File: config.mk
export PLATFORM = ihp-sg13g2
export DESIGN_NAME = mul_seq
export DESIGN_NICKNAME = d
export VERILOG_FILES = /design/src/rtl/alu_pkg.sv /design/src/rtl/add_all.sv /design/src/rtl/mul_seq.sv
export SDC_FILE = /design/constraint.sdc
export NUM_CORES = 1
export LEC_CHECK = 0
export BUFFER_PORTS_ARGS = -buffer_cell sg13g2_buf_1
export CORE_UTILIZATION = 45
export DETAILED_ROUTE_END_ITERATION = 12
export GPL_TIMING_DRIVEN = 0
export PLACE_DENSITY_LB_ADDON = 0.08
export SYNTH_ARGS = -nofsm -noshare
export SYNTH_HDL_FRONTEND = slang
export SYNTH_SLANG_ARGS = --single-unit
File: constraint.sdc
create_clock -name clk -period 5.43 [get_ports clk]
set_clock_uncertainty 0.05 [all_clocks]
set_input_delay 1.086 -clock clk [delete_from_list [all_inputs] [get_ports clk]]
set_output_delay 1.086 -clock clk [all_outputs]
set_load 0.05 [all_outputs]
File: src/rtl/alu_pkg.sv
// Shared ALU definitions: multiplier FSM state encoding, default datapath width, width helper.
// Latency: n/a (types and constants only).
// Backpressure: n/a.
package alu_pkg;

    // Default ALU datapath width.
    localparam int ALU_W = 32;

    // Sequential multiplier control states.
    typedef enum logic [1:0] {
        MUL_IDLE = 2'd0,
        MUL_RUN  = 2'd1,
        MUL_DONE = 2'd2
    } mul_state_t;

    // ceil(log2(v)), clamped to at least 1 so a counter always has one bit.
    function automatic int clog2(input int v);
        int r;
        r = 0;
        for (int i = 0; i < 31; i++) begin
            if ((1 << r) < v) begin
                r = r + 1;
            end
        end
        return (r < 1) ? 1 : r;
    endfunction

endpackage

File: src/rtl/add_all.sv
// N-bit ripple-carry adder used by the ALU and by the sequential multiplier.
// Latency: combinational. Backpressure: none.
// Ports: a_i/b_i operands, cin_i carry-in, sum_o N-bit sum, cout_o carry-out.
module add_all #(
    parameter int N = 32
) (
    input  logic [N-1:0] a_i,
    input  logic [N-1:0] b_i,
    input  logic         cin_i,
    output logic [N-1:0] sum_o,
    output logic         cout_o
);

    logic c;

    always_comb begin
        sum_o = '0;
        c     = cin_i;
        for (int i = 0; i < N; i++) begin
            sum_o[i] = a_i[i] ^ b_i[i] ^ c;
            c        = (a_i[i] & b_i[i]) | (c & (a_i[i] ^ b_i[i]));
        end
        cout_o = c;
    end

endmodule

File: src/rtl/mul_seq.sv
// Iterative shift-and-add unsigned multiplier built around one add_all instance.
// Latency: N+1 cycles start->done (1 cycle for zero operands when MUL_SEQ_ZERO_BYPASS_EN is defined).
// Backpressure: none; start is only accepted in IDLE or DONE, ignored while busy.
// Ports: clk, rst (async active-high), start/a/b request, busy, done pulse, product (held).
// Optional feature macro: MUL_SEQ_ZERO_BYPASS_EN (zero operand skips the iteration).
module mul_seq
    import alu_pkg::*;
#(
    parameter int N = ALU_W
) (
    input  logic           clk,
    input  logic           rst,
    input  logic           start,
    input  logic [N-1:0]   a,
    input  logic [N-1:0]   b,
    output logic           busy,
    output logic           done,
    output logic [2*N-1:0] product
);

    localparam int            CW       = clog2(N);
    localparam logic [CW-1:0] CNT_LAST = CW'(N - 1);

    mul_state_t      state_q, state_d;
    logic [2*N-1:0]  acc_q, acc_d;
    logic [N-1:0]    mcand_q, mcand_d;
    logic [CW-1:0]   cnt_q, cnt_d;
    logic [2*N-1:0]  product_q, product_d;

    logic [N-1:0]    add_b;
    logic [N-1:0]    sum;
    logic            cout;
    logic [2*N-1:0]  acc_shift;
    logic            zero_op;

    // Upper half of acc accumulates; low half holds the not-yet-consumed
    // multiplier bits, LSB first.
    assign add_b = acc_q[0] ? mcand_q : '0;

    add_all #(.N(N)) u_add (
        .a_i    (acc_q[2*N-1:N]),
        .b_i    (add_b),
        .cin_i  (1'b0),
        .sum_o  (sum),
        .cout_o (cout)
    );

    // Carry-out becomes the new MSB, so no partial sum is ever lost.
    assign acc_shift = {cout, sum, acc_q[N-1:1]};

`ifdef MUL_SEQ_ZERO_BYPASS_EN
    assign zero_op = (a == '0) || (b == '0);
`else
    assign zero_op = 1'b0;
`endif

    always_comb begin
        state_d   = state_q;
        acc_d     = acc_q;
        mcand_d   = mcand_q;
        cnt_d     = cnt_q;
        product_d = product_q;
        case (state_q)
            MUL_IDLE, MUL_DONE: begin
                if (start) begin
                    mcand_d = a;
                    acc_d   = {{N{1'b0}}, b};
                    cnt_d   = '0;
                    if (zero_op) begin
                        product_d = '0;
                        state_d   = MUL_DONE;
                    end else begin
                        state_d   = MUL_RUN;
                    end
                end else begin
                    state_d = MUL_IDLE;
                end
            end
            MUL_RUN: begin
                acc_d = acc_shift;
                if (cnt_q == CNT_LAST) begin
                    // Final iteration: capture the result straight from the
                    // shifted value so it is visible during the DONE cycle.
                    // cnt is left at N-1 rather than wrapping.
                    product_d = acc_shift;
                    state_d   = MUL_DONE;
                end else begin
                    cnt_d = cnt_q + 1'b1;
                end
            end
            default: state_d = MUL_IDLE;
        endcase
    end

    always_ff @(posedge clk or posedge rst) begin
        if (rst) begin
            state_q   <= MUL_IDLE;
            acc_q     <= '0;
            mcand_q   <= '0;
            cnt_q     <= '0;
            product_q <= '0;
        end else begin
            state_q   <= state_d;
            acc_q     <= acc_d;
            mcand_q   <= mcand_d;
            cnt_q     <= cnt_d;
            product_q <= product_d;
        end
    end

    assign busy    = (state_q == MUL_RUN);
    assign done    = (state_q == MUL_DONE);
    assign product = product_q;

endmodule

# Word level (Yosys, flattened, before mapping)

Cells that the tools add are included.

Register bits: 167
Output and inout port bits: 66
Logic and storage cells: 185

Add/sub/neg operators: 1
Eq/ne operators: 6
Muxes and demuxes: 9
Bitwise logic cells: 157
Reductions and logical operators: 7

Operator list:

| operator                                            | count |
|---|---|
| case mux 64 bit (2 select lines)                    | 1 |
| 2-to-1 mux 64 bit                                   | 1 |
| AND 1 bit                                           | 63 |
| XOR 1 bit                                           | 63 |
| 2-to-1 mux 32 bit                                   | 1 |
| bitwise OR 1 bit                                    | 31 |
| 2-to-1 mux 5 bit                                    | 2 |
| case mux 5 bit (2 select lines)                     | 1 |
| AND reduction 2 bit                                 | 3 |
| adder 5 x 1 -> 5 bit, second input constant         | 1 |
| equality test 5 bit, second input constant          | 1 |
| != test 2 bit, second input constant                | 2 |
| case mux 2 bit (2 select lines)                     | 1 |
| AND reduction 3 bit                                 | 1 |
| equality test 2 x 1 -> 1 bit, second input constant | 1 |
| equality test 2 bit, second input constant          | 1 |
| logical NOT 2 bit                                   | 1 |
| 2-to-1 mux 2 bit                                    | 1 |
| != test 2 x 1 -> 1 bit, second input constant       | 1 |
| nonzero test 2 bit                                  | 1 |
| OR reduction 2 bit                                  | 1 |
| 2-to-1 mux 1 bit                                    | 1 |

# Logic depth before layout (Yosys ltp)

Gate-level depths: netlist of the first run.

Depth in word-level cells: 65
Gate-level depth with buffers: 16

# Hierarchy

From an unflattened synthesis of the first run, not the netlist that was laid out.

Cell total of the unflattened synthesis: 808
Area total of the unflattened synthesis: 15915.8 µm²

Modules (own cells, without submodules):

| module  | times used | cells an instance | area an instance (µm²) |
|---|---|---|---|
| mul_seq | 1          | 521               | 12933.0 |
| add_all | 1          | 287               | 2982.8 |

# Least setup slack after synthesis of the first run

Ideal clock, no wire load.

Path type: reg-to-reg
From: reg acc_q[40]
To: reg product_q[62], in the netlist product[62]
Arrival: 1779 ps
Path slack: 3469 ps
Cell stages (with the launch flop): 15
Path buffers: 2
Cells stage by stage: dfrbpq_1 buf_16 a22oi_1 nand2_1 o21ai_1 a21oi_1 or4_1 a21o_2 a22oi_1 buf_4 nand4_1 mux2_1 nand3_1 or2_2 nand4_1

Longest elaborated chain between the ends: 48
Elaborated cells on any way between the ends: 49
Those cells by class: 49 x bitwise

Ends and longest elaborated chain:

| element                  | line           | RTL |
|---|---|---|
| start: declaration       | mul_seq.sv:25  | `logic [2*N-1:0] acc_q, acc_d;` |
| start signal: assignment | mul_seq.sv:98  | `acc_q <= '0;` |
| start signal: assignment | mul_seq.sv:104 | `acc_q <= acc_d;` |
| XOR 1 bit                | add_all.sv:21  | `c = (a_i[i] & b_i[i]) \| (c & (a_i[i] ^ b_i[i]));` |
| AND 1 bit                | add_all.sv:21  |  |
| bitwise OR 1 bit *       | add_all.sv:21  |  |
| AND 1 bit *              | add_all.sv:21  |  |
| bitwise OR 1 bit *       | add_all.sv:21  |  |
| AND 1 bit *              | add_all.sv:21  |  |
| bitwise OR 1 bit *       | add_all.sv:21  |  |
| AND 1 bit *              | add_all.sv:21  |  |
| (+32 left out)           | -              |  |
| bitwise OR 1 bit *       | add_all.sv:21  |  |
| AND 1 bit *              | add_all.sv:21  |  |
| bitwise OR 1 bit *       | add_all.sv:21  |  |
| AND 1 bit *              | add_all.sv:21  |  |
| bitwise OR 1 bit *       | add_all.sv:21  |  |
| AND 1 bit *              | add_all.sv:21  |  |
| bitwise OR 1 bit *       | add_all.sv:21  |  |
| XOR 1 bit *              | add_all.sv:20  | `sum_o[i] = a_i[i] ^ b_i[i] ^ c;` |
| end signal: assignment   | mul_seq.sv:107 | `product_q <= product_d;` |
| end: declaration         | mul_seq.sv:28  | `logic [2*N-1:0] product_q, product_d;` |

Mark *: on every way between the ends. The rest lies on a longest branch, timed or not.
A chain may end at the register's enable or synchronous reset.

# Worst setup path in the final report of the first run

From: reg acc_q[0]
To: reg product_q[44], in the netlist product[44]

Longest elaborated chain between the ends: 27
Elaborated cells on any way between the ends: 52
Those cells by class: 1 x mux; 51 x bitwise

Ends and longest elaborated chain:

| element                                       | line          | RTL |
|---|---|---|
| 2-to-1 mux 32 bit *                           | mul_seq.sv:38 | `assign add_b = acc_q[0] ? mcand_q : '0;` |
| AND 1 bit / XOR 1 bit (equally long branches) | add_all.sv:21 |  |
| AND 1 bit                                     | add_all.sv:21 |  |
| bitwise OR 1 bit                              | add_all.sv:21 |  |
| AND 1 bit                                     | add_all.sv:21 |  |
| bitwise OR 1 bit                              | add_all.sv:21 |  |
| AND 1 bit                                     | add_all.sv:21 |  |
| bitwise OR 1 bit                              | add_all.sv:21 |  |
| (+11 left out)                                | -             |  |
| bitwise OR 1 bit                              | add_all.sv:21 |  |
| AND 1 bit                                     | add_all.sv:21 |  |
| bitwise OR 1 bit                              | add_all.sv:21 |  |
| AND 1 bit                                     | add_all.sv:21 |  |
| bitwise OR 1 bit                              | add_all.sv:21 |  |
| AND 1 bit                                     | add_all.sv:21 |  |
| bitwise OR 1 bit                              | add_all.sv:21 |  |
| XOR 1 bit *                                   | add_all.sv:20 |  |

Marked as above.

==> impl_metrics.env, run 1 <==
export IMPL_areaGrowthSynthToFinish_pct=18.5
export IMPL_synth_xor_area_frac=0.0432
export IMPL_die_area_sq_um=52100
export IMPL_drt_iter0_markers=418
export IMPL_fin_nets=1358
export IMPL_place_congestion=0.538
export IMPL_r2r_end="product[44]"
export IMPL_die_x_microns=228
export IMPL_yosysMostFrequentCell="nand2_1"
export IMPL_synth_simple_area_share=0.184
export IMPL_register_area_sq_um=8180
export IMPL_failed_checks="max-fanout violations"
export IMPL_r2r_cells=15
export IMPL_vias_per_cell=6.29
export IMPL_cp_startpoint="acc_q[0]"
export IMPL_setup_viol=0
export IMPL_grt_overflow=0
export IMPL_clockRootBuffer="buf_8"
export IMPL_hpwl_microns=30100
export IMPL_grt_pass1_wl_microns=57700
export IMPL_hold_path_class="flop to flop"
export IMPL_swShare=0.342
export IMPL_synth_warnings=1
export IMPL_worstPathMaxFanout=8
export IMPL_reg2reg_slack_ns=2.54
export IMPL_ir_worst_vdd_v=0.00470
export IMPL_critPathLaunchType="flop"
export IMPL_route_vias_total=8154
export IMPL_synth_seq_area_share=0.487
export IMPL_crit_arrival_ns=3.08
export IMPL_yosys_top_cells_count="nand2_1, dfrbpq_1, o21ai_1"
export IMPL_ctsResizeCount=0
export IMPL_ys_flop_type="dfrbpq_1"
export IMPL_p_leak_nw=1150
export IMPL_avgRoutedWirePerCell_microns=29.5
export IMPL_pwr_share_seq=0.408
export IMPL_htree_levels=5
export IMPL_muxShareOfSynthArea=0.0670
export IMPL_dp_worst_setup_slack_ns=2.52
export IMPL_die_y_microns=228
export IMPL_fin_crit_sh=0.531
export IMPL_critPathRequiredTime_ns=5.62
export IMPL_start_util=0.461
export IMPL_switchingPower_mw=2.27
export IMPL_synthesis_nets=1091
export IMPL_holdPathStages=2
export IMPL_wl_microns=38200
export IMPL_drv_fanout=1
export IMPL_drt_pass1_iterations=4
export IMPL_setup_slack_ns=2.54
export IMPL_antenna_found_initial=0
export IMPL_netlist_area_leader_share=0.487
export IMPL_crit_type="flop to flop"
export IMPL_synth_cell_type_count=38
export IMPL_finalCriticalPeriod_ns=2.89
export IMPL_cts_tree="done"
export IMPL_row_count=50
export IMPL_n_fill_cell=2042
export IMPL_grt_pass1_vias=8317
export IMPL_pwr_share_clk=0.194
export IMPL_drive_gt1_frac=0.0833
export IMPL_io_buffer_count=132
export IMPL_slew_headroom=0.866
export IMPL_status="finished with violations"
export IMPL_drcViolationCount=0
export IMPL_grt_max_degree=17
export IMPL_multi_input_area_sq_um=7370
export IMPL_drv_slew=0
export IMPL_p_int_mw=4.37
export IMPL_core_sq_um=36500
export IMPL_ctsHoldBuffers=0
export IMPL_fmax_mhz=347
export IMPL_pwr_density_cell_nw_per_um2=333
export IMPL_hold_viol=0
export IMPL_grt_use_total=0.0970
export IMPL_io_pins=133
export IMPL_syn_area_per_cell_sq_um=16.4
export IMPL_utilization=0.546
export IMPL_num_tap_cells=0
export IMPL_cts_setup_buffers=0
export IMPL_timing_rr_start="acc_q[0]"
export IMPL_drv_cap=0
export IMPL_clk_latency_ns=0.37
export IMPL_synth_compound_area_frac=0.145
export IMPL_cts_buffers=49
export IMPL_diodes=0
export IMPL_synthCells=1024
export IMPL_synth_comb_area_leader="simple AND/OR/NAND/NOR gates"
export IMPL_synthTopCellsByArea="dfrbpq_1, nand2_1, mux2_1, o21ai_1, a22oi_1"
export IMPL_rsz0062_at_grt="no"
export IMPL_tns_ns=0
export IMPL_yosys_area_top_type="dfrbpq_1"
export IMPL_ys_ff_latch=167
export IMPL_cts_sinks=167
export IMPL_netlist_area_sq_um=16800
export IMPL_endpoint="product[44]"
export IMPL_clk_pin_slew_ns=0.03
export IMPL_combPwrFrac=0.398
export IMPL_tightest_slew_ns=0.337
export IMPL_cts_path_max_buffers=3
export IMPL_ant_nets=0
export IMPL_crit_path_end_kind="flop"
-- routing by layer --
layer	routed length, microns	up-vias	share of wire	GRT usage
Metal2	19100	3776	0.50	0.231
Metal1	-	4177	-	-
Metal3	17500	199	0.46	0.160
Metal4	1610	2	0.042	0.00402
Metal5	4	-	0.00010	0
-- placed cells by master (no fill, tap or decap), types with 4 or more instances in the layout --
cell type  synthesis  final
buf_1             59    275
nand2_1          181    181
dfrbpq_1         167    167
o21ai_1          119    119
mux2_1            62     62
a22oi_1           51     51
nor2_1            49     49
inv_1             35     42
buf_8              8     41
a21oi_1           39     39
xnor2_1           35     35
nand3_1           28     28
buf_2             20     20
buf_16             1     17
a21o_1            16     16
nand4_1           15     15
xor2_1            15     15
nor3_1            15     15
buf_4             14     14
and3_1            13     13
a221oi_1          12     12
and2_1            12     12
or2_1             11     11
nand2b_1           8      8
and4_1             6      6
nor2b_1            6      6
a21oi_2            4      4
-- state kept, by name (all words and copies together) (netlist names) --
name     cells
acc_q       64
product     64
state_q      2
mcand_q     32
cnt_q        5
-- per-stage QoR --
step	power (mW)	cell area (sq um)	std cells	hold WS, ns
after floorplan	4.64	16800	1024	0.223
after global placement	5.25	17800	1156	0.221
after detailed placement	5.36	18400	1240	0.224
after CTS	6.66	19900	1296	0.232
after global routing	7.02	19900	1296	0.244
final	6.63	19900	1296	0.229
-- power groups by stage --
stage / Clock, mW / Sequential (mW) / Combinational [mW]
floorplan: 0 / 2.99 / 1.66
global placement: 0 / 2.74 / 2.51
detailed placement: 0 / 2.72 / 2.64
CTS: 1.30 / 2.71 / 2.65
global route: 1.35 / 2.75 / 2.91
finish: 1.29 / 2.70 / 2.64
-- logic make-up (layout without fill, tap and decap cells) --
family	after synthesis	in the layout
AO/OA/AOI/OAI	242	242
XOR/XNOR	50	50
buffers and inverters	138	410
flip-flops	167	167
multiplexers	62	62
AND/OR/NAND/NOR	365	365
-- critical path, stage by stage, from the launching register on --
cell	delay [ns]
dfrbpq_1	0.18
buf_8	0.08
buf_4	0.09
buf_1	0.17
buf_4	0.16
buf_1	0.23
buf_1	0.22
buf_1	0.25
buf_1	0.20
buf_1	0.28
buf_1	0.20
buf_1	0.25
a21oi_1	0.12
nor2_1	0.07
o21ai_1	0.10
o21ai_1	0.10
-- final cells by class --
cell class                 count  share of cell area
clock buffer                  49              0.0755
buffer                       102              0.0526
clock inverter                 7             0.00191
sequential                   167               0.411
multi-input combinational    719               0.370
timing repair buffer         216              0.0787
inverter                      36              0.0101
-- worst min-delay path by stage --
stage / from / end / slack, ns
finish: product[44] / product[44] / 0.23
global route: product[51] / product[51] / 0.24
CTS: product[45] / product[45] / 0.23
detailed placement: product[44] / product[44] / 0.22
global placement: product[41] / product[41] / 0.22
floorplan: cnt_q[4] / cnt_q[4] / 0.22
(Power assumes the default switching activity.)
==> run 2: changes to the inputs <==
Clock period 5.43 ns to 2.33 ns, I/O delays scaled along.
==> impl_metrics.env, run 2 (same netlist as run 1, synthesis figures left out) <==
export IMPL_status="finished with violations"
export IMPL_failed_checks="max-fanout violations"
export IMPL_wl_microns=39100
export IMPL_hold_path_class="primary input to flop"
export IMPL_cts_buffers=49
export IMPL_r2r_cells=17
export IMPL_mostFrequentLayoutCells="buf_1, nand2_1, dfrbpq_1, o21ai_1, mux2_1"
export IMPL_die_y_microns=228
export IMPL_timing_rr_start="acc_q[0]"
export IMPL_final_common_cell="buf_1"
export IMPL_drv_cap=0
export IMPL_drcViolationCount=0
export IMPL_critPathLaunchType="flop"
export IMPL_cts_path_max_buffers=3
export IMPL_fmax_mhz=439
export IMPL_ant_nets=0
export IMPL_grt_max_degree=17
export IMPL_htree_levels=5
export IMPL_drt_iter0_markers=496
export IMPL_grt_use_total=0.0995
export IMPL_grt_pass1_vias=8397
export IMPL_setup_viol=0
export IMPL_tns_ns=0
export IMPL_hpwl_microns=30400
export IMPL_io_pins=133
export IMPL_finalCriticalPeriod_ns=2.28
export IMPL_p_leak_nw=1130
export IMPL_crit_slowest_cell="and4_1"
export IMPL_r2r_end="product[53]"
export IMPL_critPathRequiredTime_ns=2.51
export IMPL_num_tap_cells=0
export IMPL_drt_pass1_iterations=4
export IMPL_diodes=0
export IMPL_vias_per_cell=6.19
export IMPL_drv_slew=0
export IMPL_grt_pass1_wl_microns=59000
export IMPL_avgRoutedWirePerCell_microns=29.6
export IMPL_critical_path_cell_chain="buf_8 > buf_16 > buf_1 > nand3_1 > o21ai_1 > a21o_1 > buf_4 > and4_1 > nor4_2 > buf_2 > o21ai_1 > a22oi_1 > o21ai_1 > a21o_1 > a21oi_2 > xnor2_1 > o21ai_1"
export IMPL_hold_viol=0
export IMPL_grt_overflow=0
export IMPL_dp_worst_setup_slack_ns=-0.367
export IMPL_drv_fanout=1
export IMPL_drive_gt1_frac=0.108
export IMPL_antenna_found_initial=0
export IMPL_ir_worst_vdd_v=0.0219
export IMPL_rsz0062_at_grt="yes"
export IMPL_cpMostUsedCell="o21ai_1"
export IMPL_clk_pin_slew_ns=0.03
export IMPL_route_vias_total=8174
export IMPL_row_count=50
export IMPL_place_congestion=0.521
export IMPL_pwr_density_cell_nw_per_um2=776
export IMPL_die_area_sq_um=52100
export IMPL_start_util=0.461
export IMPL_cts_sinks=167
export IMPL_endpoint="product[53]"
export IMPL_reg2reg_slack_ns=0.05
export IMPL_worstPathMaxFanout=8
export IMPL_n_fill_cell=2054
export IMPL_fin_crit_sh=0.978
export IMPL_utilization=0.557
export IMPL_tightest_slew_ns=0.322
export IMPL_areaGrowthSynthToFinish_pct=20.9
export IMPL_ctsHoldBuffers=0
export IMPL_slew_headroom=0.872
export IMPL_die_x_microns=228
export IMPL_crit_arrival_ns=2.46
export IMPL_cts_tree="done"
export IMPL_crit_path_end_kind="flop"
export IMPL_setup_slack_ns=0.0508
export IMPL_crit_type="flop to flop"
export IMPL_clk_latency_ns=0.38
export IMPL_core_sq_um=36500
export IMPL_fin_hold_ws_ns=0.200
export IMPL_io_buffer_count=132
export IMPL_crit_path_max_incr_delay_ns=0.19
export IMPL_cp_startpoint="acc_q[0]"
export IMPL_fin_nets=1383
export IMPL_clockRootBuffer="buf_8"
-- run 2: stage by stage --
step / power, mW / area [sq um] / std cells
final: 15.8 / 20300 / 1321
after global routing: 16.7 / 20300 / 1321
after CTS: 15.7 / 20100 / 1305
after detailed placement: 12.5 / 18400 / 1240
after global placement: 12.2 / 17800 / 1156
after floorplan: 10.8 / 16800 / 1024
-- run 2: repair_timing --
item / in CTS / in global routing
pin swaps: 10 / 40
resized for setup: 19 / 31
setup buffers: 9 / 20
endpoints found under the setup margin: 41 / 40
-- run 2: worst min path at each step --
stage / from / end / cells past startpoint
2_1_floorplan: cnt_q[4] / cnt_q[4] / 1
3_3_place_gp: product[49] / product[49] / 2
3_5_place_dp: product[43] / product[43] / 2
4_1_cts: a[30] / mcand_q[30] / 3
5_1_grt: a[8] / mcand_q[8] / 3
6_report: a[8] / mcand_q[8] / 3
-- run 2: worst max-delay path, delay by kind of cell, from the launching register on --
kind	cells	cell delay (ns)
simple gates	3	0.39
xor+xnor	1	0.16
compound gates	8	0.93
flops	1	0.18
buf+inv	5	0.44
-- run 2: layout make-up --
type | instances | area (sq um) | share of cell area
clock buffers | 49 | 1500 | 0.0741
clock inverters | 7 | 38.1 | 0.00188
repair buffers | 243 | 1920 | 0.0947
multi-input cells | 719 | 7450 | 0.367
flip-flops and latches | 167 | 8180 | 0.403
plain buffers | 100 | 1000 | 0.0492
inverters | 36 | 212 | 0.0105
-- run 2: routing by layer --
metal / wire length [microns] / vias to the layer above / global-route usage
Metal1: - / 4223 / -
Metal2: 20100 / 3786 / 0.240
Metal3: 17900 / 165 / 0.164
Metal4: 1020 / 0 / 0.00101
Metal5: 0 / - / 0
-- run 2: power breakdown --
group,total (mW),switching [mW],internal (mW)
sequential,6.30,0.473,5.83
combinational,6.45,3.95,2.50
clock,3.01,0.965,2.04
total,15.8,5.39,10.4
==> run 3: changes to the inputs <==
Settings changed: CORE_UTILIZATION 45 to 53.
==> impl_metrics.env, run 3 (same netlist as run 1, synthesis figures left out) <==
export IMPL_diodes=0
export IMPL_pwr_density_cell_nw_per_um2=775
export IMPL_top_layer="Metal5"
export IMPL_fin_nets=1398
export IMPL_core_sq_um=30900
export IMPL_fmax_mhz=442
export IMPL_setup_slack_ns=0.0678
export IMPL_wl_metal2_microns=18900
export IMPL_clk_pin_slew_ns=0.03
export IMPL_wl_metal4_microns=1990
export IMPL_mostFrequentLayoutCells="buf_1, nand2_1, dfrbpq_1, o21ai_1, mux2_1"
export IMPL_final_area_sq_um=20400
export IMPL_critPathLaunchType="flop"
export IMPL_route_vias_total=8414
export IMPL_die_area_sq_um=45400
export IMPL_num_tap_cells=0
export IMPL_wl_microns=38500
export IMPL_n_fill_cell=1534
export IMPL_vias_per_cell=6.30
export IMPL_io_buffer_count=132
export IMPL_tightest_slew_ns=0.311
export IMPL_antenna_found_initial=0
export IMPL_multi_input_area_sq_um=7450
export IMPL_drcViolationCount=0
export IMPL_failed_checks="max-fanout violations"
export IMPL_crit_type="flop to flop"
export IMPL_cts_tree="done"
export IMPL_cts_sinks=167
export IMPL_dp_worst_setup_slack_ns=-0.515
export IMPL_grt_use_total=0.111
export IMPL_clk_latency_ns=0.37
export IMPL_drt_pass1_iterations=4
export IMPL_drive_gt1_frac=0.106
export IMPL_avgRoutedWirePerCell_microns=28.8
export IMPL_htree_levels=5
export IMPL_row_count=46
export IMPL_slew_headroom=0.876
export IMPL_die_x_microns=213
export IMPL_p_leak_nw=791
export IMPL_drv_cap=0
export IMPL_drv_slew=0
export IMPL_crit_arrival_ns=2.46
export IMPL_hold_viol=0
export IMPL_place_area_sq_um=18400
export IMPL_drt_iter0_markers=540
export IMPL_die_y_microns=213
export IMPL_rsz0062_at_grt="yes"
export IMPL_hold_path_class="primary input to flop"
export IMPL_grt_pass1_wl_microns=58000
export IMPL_setup_viol=0
export IMPL_wl_metal3_microns=17500
export IMPL_worstPathMaxFanout=8
export IMPL_cts_path_max_buffers=3
export IMPL_crit_path_end_kind="flop"
export IMPL_fin_crit_sh=0.971
export IMPL_grt_pass1_vias=8424
export IMPL_grt_max_degree=17
export IMPL_start_util=0.544
export IMPL_ir_worst_vdd_v=0.00895
export IMPL_cts_buffers=49
export IMPL_ant_nets=0
export IMPL_final_common_cell="buf_1"
export IMPL_areaGrowthSynthToFinish_pct=21.4
export IMPL_tns_ns=0
export IMPL_drv_fanout=1
export IMPL_place_congestion=0.534
export IMPL_critPathRequiredTime_ns=2.52
export IMPL_finalCriticalPeriod_ns=2.26
export IMPL_grt_overflow=0
export IMPL_status="finished with violations"
export IMPL_hpwl_microns=29500
export IMPL_clockRootBuffer="buf_8"
export IMPL_register_area_sq_um=8190
export IMPL_io_pins=133
==> run 3: cell count changes in the layout (fill, tap and decap cells not counted), sizes merged <==
cell  change
buf      +15
==> run 3: critical path, cell delays in order (launching register included) <==
cell	delay (ns)
dfrbpq_2	0.19
buf_8	0.08
buf_8	0.07
buf_8	0.08
a21o_1	0.08
nand4_1	0.13
or4_1	0.28
a22oi_1	0.13
a21o_1	0.16
a21o_2	0.13
nand4_1	0.11
buf_4	0.12
nand4_1	0.05
mux2_1	0.10
nand3_1	0.15
or2_2	0.18
nand4_1	0.05
==> run 3: metrics by stage <==
stage	hold slack (ns)	power, mW	util	cells
after global routing	0.183	16.6	0.660	1336
after global placement	0.220	12.1	0.575	1156
final	0.205	15.8	0.660	1336
after detailed placement	0.224	12.5	0.595	1239
after CTS	0.182	15.6	0.652	1316
after floorplan	0.223	10.8	-	1024
==> run 3: repair_timing <==
item,in CTS,in global routing
gates resized for setup,22,26
setup buffers,21,23
hold buffers,0,0
setup endpoints to repair,55,46
pin swaps,10,41
==> run 3: layout make-up <==
| type | count | share of cell area |
|---|---|---|
| inverter | 36 | 0.0101 |
| multi-input combinational | 719 | 0.365 |
| sequential | 167 | 0.401 |
| clock inverter | 7 | 0.00187 |
| clock buffer | 49 | 0.0738 |
| timing repair buffer | 257 | 0.0981 |
| buffer | 101 | 0.0496 |
==> run 3: final timing paths <==
| path | startpoint | to | slack, ns | cells past startpoint |
|---|---|---|---|---|
| worst min register to register | product[49] | product[49] | 0.23 | 2 |
| worst max-delay path | acc_q[0] | product[62] | 0.07 | 16 |
| max in group asynchronous | rst | acc_q[31] | 0.78 | 7 |
| worst min-delay path | a[8] | mcand_q[8] | 0.21 | 3 |
| worst max register to register | acc_q[0] | product[62] | 0.07 | 16 |
| min in group asynchronous | rst | state_q[0] | 0.57 | 4 |
==> run 3: power by group <==
part / total [mW] / internal (mW) / switching (mW)
Combinational: 6.48 / 2.52 / 3.96
Sequential: 6.31 / 5.83 / 0.486
Clock: 3.00 / 2.04 / 0.959
==> run 3: layer usage <==
layer	up-vias	track usage
Metal4	6	0.00156
Metal1	4255	-
Metal2	3866	0.269
Metal3	287	0.182
Metal5	-	0
